`src/rtl/stdio_pkg.sv`:
```
// rtl/stdio_pkg.sv - port map and constants shared by the stdio_port block
package stdio_pkg;

    localparam logic [8:0] PORT_STDIN      = 9'd2;
    localparam logic [8:0] PORT_STDOUT     = 9'd3;
    localparam logic [8:0] PORT_IRQ_STATUS = 9'd4;
    localparam logic [8:0] PORT_IRQ_MASK   = 9'd5;

    localparam int IRQ_RX = 0;
    localparam int IRQ_TX = 1;

    localparam logic [15:0] STDIN_EMPTY = 16'h8000;

endpackage

```
`src/rtl/byte_fifo.sv`:
```
// rtl/byte_fifo.sv - power-of-two byte FIFO with wrap-bit pointers
module byte_fifo #(
    parameter int DEPTH = 8
) (
    input  logic       clock,
    input  logic       reset_n,
    input  logic       push_i,
    input  logic       pop_i,
    input  logic [7:0] wdata_i,
    output logic [7:0] rdata_o,
    output logic       full_o,
    output logic       empty_o
);

    localparam int AW = $clog2(DEPTH);
    localparam int PW = AW + 1;

    logic [PW-1:0] wptr_q, wptr_d;
    logic [PW-1:0] rptr_q, rptr_d;
    logic [7:0]    mem_q [DEPTH];
    logic          push_ok;
    logic          pop_ok;

    assign empty_o = (wptr_q == rptr_q);
    assign full_o  = (wptr_q[AW] != rptr_q[AW]) && (wptr_q[AW-1:0] == rptr_q[AW-1:0]);
    assign rdata_o = mem_q[rptr_q[AW-1:0]];

    // Both qualifiers use pre-edge flags, so a pop never makes room for a same-cycle push.
    assign push_ok = push_i && !full_o;
    assign pop_ok  = pop_i && !empty_o;

    always_comb begin
        wptr_d = wptr_q + {{(PW-1){1'b0}}, push_ok};
        rptr_d = rptr_q + {{(PW-1){1'b0}}, pop_ok};
    end

    always_ff @(posedge clock or negedge reset_n) begin
        if (!reset_n) begin
            wptr_q <= '0;
            rptr_q <= '0;
        end else begin
            wptr_q <= wptr_d;
            rptr_q <= rptr_d;
        end
    end

    always_ff @(posedge clock) begin
        if (push_ok) begin
            mem_q[wptr_q[AW-1:0]] <= wdata_i;
        end
    end

endmodule

```
`src/rtl/stdio_port.sv`:
```
// rtl/stdio_port.sv - CPU stdin/stdout/interrupt ports 2..5; STDIO_TX_FIFO_EN selects a TX FIFO over a holding register
module stdio_port
    import stdio_pkg::*;
#(
    parameter int RX_DEPTH = 8,
    parameter int TX_DEPTH = 4
) (
    input  logic        clock,
    input  logic        reset_n,
    input  logic [8:0]  io_port,
    input  logic [15:0] data_out,
    input  logic        data_out_valid,
    output logic [15:0] data_in,
    output logic        irq,
    input  logic [7:0]  rx_byte,
    input  logic        rx_valid,
    output logic        rx_ready,
    output logic [7:0]  tx_byte,
    output logic        tx_valid,
    input  logic        tx_ready
);

    logic       cpu_wr_stdin;
    logic       cpu_wr_stdout;
    logic       cpu_wr_mask;
    logic       rx_full;
    logic       rx_empty;
    logic [7:0] rx_head;
    logic       tx_space;
    logic [1:0] pending;
    logic [1:0] mask_q, mask_d;
    logic       irq_q, irq_d;
    logic       unused_ok;

    assign cpu_wr_stdin  = data_out_valid && (io_port == PORT_STDIN);
    assign cpu_wr_stdout = data_out_valid && (io_port == PORT_STDOUT);
    assign cpu_wr_mask   = data_out_valid && (io_port == PORT_IRQ_MASK);

    byte_fifo #(
        .DEPTH(RX_DEPTH)
    ) u_rx_fifo (
        .clock  (clock),
        .reset_n(reset_n),
        .push_i (rx_valid),
        .pop_i  (cpu_wr_stdin),
        .wdata_i(rx_byte),
        .rdata_o(rx_head),
        .full_o (rx_full),
        .empty_o(rx_empty)
    );

    assign rx_ready = !rx_full;

`ifdef STDIO_TX_FIFO_EN
    logic       tx_full;
    logic       tx_empty;
    logic [7:0] tx_head;

    byte_fifo #(
        .DEPTH(TX_DEPTH)
    ) u_tx_fifo (
        .clock  (clock),
        .reset_n(reset_n),
        .push_i (cpu_wr_stdout),
        .pop_i  (tx_valid && tx_ready),
        .wdata_i(data_out[7:0]),
        .rdata_o(tx_head),
        .full_o (tx_full),
        .empty_o(tx_empty)
    );

    // The head slot is unreset storage, so present zero while nothing is queued.
    assign tx_valid  = !tx_empty;
    assign tx_byte   = tx_empty ? 8'h00 : tx_head;
    assign tx_space  = !tx_full;
    assign unused_ok = ^data_out[15:8];
`else
    logic       tx_valid_q, tx_valid_d;
    logic [7:0] tx_byte_q, tx_byte_d;

    always_comb begin
        tx_valid_d = tx_valid_q;
        tx_byte_d  = tx_byte_q;
        if (tx_valid_q && tx_ready) begin
            tx_valid_d = 1'b0;
        end
        // Space is judged before the edge: an occupied register drops the write even if it drains now.
        if (cpu_wr_stdout && !tx_valid_q) begin
            tx_valid_d = 1'b1;
            tx_byte_d  = data_out[7:0];
        end
    end

    always_ff @(posedge clock or negedge reset_n) begin
        if (!reset_n) begin
            tx_valid_q <= 1'b0;
            tx_byte_q  <= 8'h00;
        end else begin
            tx_valid_q <= tx_valid_d;
            tx_byte_q  <= tx_byte_d;
        end
    end

    assign tx_valid  = tx_valid_q;
    assign tx_byte   = tx_byte_q;
    assign tx_space  = !tx_valid_q;
    assign unused_ok = ^{data_out[15:8], TX_DEPTH[0]};
`endif

    always_comb begin
        pending         = 2'b00;
        pending[IRQ_RX] = !rx_empty;
        pending[IRQ_TX] = tx_space;
    end

    always_comb begin
        mask_d = mask_q;
        if (cpu_wr_mask) begin
            mask_d = data_out[1:0];
        end
        irq_d = |(pending & mask_q);
    end

    always_ff @(posedge clock or negedge reset_n) begin
        if (!reset_n) begin
            mask_q <= 2'b00;
            irq_q  <= 1'b0;
        end else begin
            mask_q <= mask_d;
            irq_q  <= irq_d;
        end
    end

    assign irq = irq_q;

    always_comb begin
        data_in = 16'h0000;
        case (io_port)
            PORT_STDIN:      data_in = rx_empty ? STDIN_EMPTY : {8'h00, rx_head};
            PORT_STDOUT:     data_in = {15'h0000, tx_space};
            PORT_IRQ_STATUS: data_in = {14'h0000, pending & mask_q};
            PORT_IRQ_MASK:   data_in = {14'h0000, mask_q};
            default:         data_in = 16'h0000;
        endcase
    end

endmodule

```
`config.mk`:
```
export PLATFORM = ihp-sg13g2
export DESIGN_NAME = stdio_port
export DESIGN_NICKNAME = d
export VERILOG_FILES = /design/src/rtl/stdio_pkg.sv /design/src/rtl/byte_fifo.sv /design/src/rtl/stdio_port.sv
export SDC_FILE = /design/constraint.sdc
export NUM_CORES = 1
export LEC_CHECK = 0
export ABC_AREA = 1
export BUFFER_PORTS_ARGS = -buffer_cell sg13g2_buf_1
export CORE_MARGIN = 25
export CORE_UTILIZATION = 45
export DETAILED_ROUTE_END_ITERATION = 16
export PLACE_DENSITY = 0.67
export SLEW_MARGIN = 10
export SYNTH_ARGS = -nofsm -noshare
export SYNTH_HDL_FRONTEND = slang
export SYNTH_SLANG_ARGS = --single-unit
export TNS_END_PERCENT = 100
```
`constraint.sdc`:
```
create_clock -name clock -period 1.6 [get_ports clock]
set_input_delay 0 -clock clock [delete_from_list [all_inputs] [get_ports clock]]
set_output_delay 0 -clock clock [all_outputs]
set_load 0.005 [all_outputs]
```
==> run metrics <==
DRC errors left 0; share of post-route cells with drive strength above 1 5.215%; full die area roughly 32000 µm²; #FFs+latches synth 84; Starting Density between 40 and 50%; WL/cell approximately 22 µm; crit path DAT around 1.6 ns; Hold Fails Final Rpt 0; tap cells 0; Pwr Density roughly 720 nW/µm²; FF-to-FF Start u_rx_fifo.rptr_q[2]; number of global-route vias before repair 3574; Metal4 routed WL around 330 µm; CTS Root Cell buf_4; clock-pin slew on the worst setup and hold paths 0.03 ns; Leak Pwr roughly 0.48 µW; setup_tns 0 ns; RSZ-0062 raised after global routing no; global-route wire length before repair 22650 µm; Metal3 routed WL approximately 6300 µm; most common cell after layout, fill and taps aside o21ai_1; CP endpoint kind register; clk sinks 84; gr ovfl total 0; Rel. slew slack between 90 and 100%; Yosys cell types 22; final design utilization a little under three fifths; synthesized area per cell 15.91 µm²; GPL Wtd Cong around 0.52; H-tree levels 4; yosys warns 1; total track usage between 6 and 7%; Die X between 150 and 200 µm; initial antenna violation count 0; Final ANT Viol Nets 0; CTS tree done; TritonCTS Buffers 17; final WL 14100 µm; post-DP HPWL between 10000 and 15000 µm; cells after synthesis ~480; max-fanout violation count 1; CP Launch Point u_rx_fifo.rptr_q[2]; total of max-cap violations 0; HP Class in2reg; Highest Clock Rate between 700 and 800 MHz; antenna cells 0; Nets slightly below 700; DR pass1 iterations 4; part of the cycle the worst path needs roughly nine tenths; sequential fraction of the synthesis area 54.32%; DRT Metal2 WL 7437 µm; Worst Setup Start Kind register; routed vias between 3000 and 4000; Least-Margin Pin Slew between 0.2 and 0.25 ns; minimum clock period 1.414 ns; Clk Latency, worst-skew pair 0.33 ns; Avg Vias per Cell ~5.4; largest net degree at the start of global routing 17; synthesized cell area 7575 µm²; worst clock skew roughly 0.0081 ns; initial DRC count roughly 150; max-slew violations 0; Port Buffers 49; Min-Delay Startpoint rx_byte[7]; Rows 33; most frequent cells in the layout o21ai_1, buf_1, dfrbpq_1; VDD IR-drop max approximately 0.011 V; CP Max Fanout 8; status finished, violations left; Die H between 150 and 200 µm; IO Count between 60 and 70; Area Overhead vs Synth 20.81%; CORE AREA 16110 µm²; setup violators final 0; critical path required time between 1.5 and 2 ns; critical setup path kind reg2reg; clk buf depth 2; failing checks fanout limit
-- worst max-delay path, stage by stage, from the launching register on --
cell and delay, ns:
dfrbpq_1 0.25, xor2_1 0.17, nor2_1 0.07, nand3_1 0.06
nand2_2 0.09, nor2b_2 0.15, nand3_1 0.18, buf_1 0.19
o21ai_1 0.11
-- repair_timing --
| action | in CTS | in global routing |
|---|---|---|
| setup buffers | 0 | 5 |
| gates resized for setup | 2 | 7 |
| hold buffers | 20 | 0 |
| pin swaps | 0 | 2 |
| setup endpoints to repair | 6 | 8 |
| endpoints found under the hold margin | 41 | 0 |
-- per-layer routing --
layer / vias to the layer above / global-route usage [%] / share of wire (%)
Metal1: 1888 / - / -
Metal2: 1546 / 15.46 / 53
Metal3: 56 / 9.963 / 45
Metal4: 0 / 0 / 2.3
Metal5: - / 0 / 0
-- sequential cells by signal (all words and copies together), names as in the netlist --
register          count
u_rx_fifo.mem_q      64
tx_byte               8
u_rx_fifo.rptr_q      4
u_rx_fifo.wptr_q      4
mask_q                2
irq                   1
tx_valid              1
-- worst paths after layout --
kind	to	slack [ns]	depth (start not counted)
setup / recovery	u_rx_fifo.mem_q[7][4]	0.19	8
hold / removal	u_rx_fifo.mem_q[7][7]	0.01	3
max in group asynchronous	u_rx_fifo.rptr_q[2]	0.97	3
min in group asynchronous	u_rx_fifo.wptr_q[0]	0.33	2
hold reg to reg	u_rx_fifo.mem_q[4][1]	0.29	2
setup reg to reg	u_rx_fifo.mem_q[7][4]	0.19	8
-- Yosys cell counts (all sizes together) --
cell type  number  area share [%]
nand4           3            0.43
nor2           24             2.3
nor3            4            0.48
inv            42             3.0
a21oi          36             4.3
tiehi           1           0.096
nor2b           1            0.17
xor2            3            0.57
dfrbpq         84              54
nand3          28             3.4
xnor2           7             1.3
o21ai          89              11
tielo           1           0.096
nand2b         35             4.2
mux2            6             1.4
buf            32             5.3
nand2          80             7.9
-- logic make-up after synthesis --
kind of cell,Yosys count,synth area share [%]
simple gates,175,18.87
compound gates,125,14.97
flops,84,54.32
buf+inv,74,8.287
xor+xnor,10,1.916
mux,6,1.437
other cells,2,0.1916
-- metrics by stage --
step | instances | area, µm² | hold WS, ns | setup slack, ns | power, µW
global placement | 598 | 8312 | 0.1403 | 0.2380 | 5216
global route | 652 | 9152 | 0.01415 | 0.01319 | 6978
finish | 652 | 9152 | 0.01107 | 0.1862 | 6612
detailed placement | 598 | 8312 | 0.1386 | 0.1693 | 5271
floorplan | 545 | 8076 | 0.07382 | 0.4573 | 5080
CTS | 647 | 9101 | 0.002052 | 0.006870 | 6641
-- where the power goes --
part | switching [µW] | total (µW) | internal (µW)
Combinational | 620 | 1150 | 526
Clock | 552 | 1330 | 775
Sequential | 247 | 4140 | 3890
Total | 1420 | 6610 | 5190
-- area by class of cell --
cell class,instances,area [µm²]
timing repair buffer,110,1005
clock inverter,12,65.32
clock buffer,17,391.9
sequential,84,4117
tie,71,515.3
inverter,42,235.9
fill,913,6955
multi-input combinational,316,2821
Power figures use the tool's default switching activity.
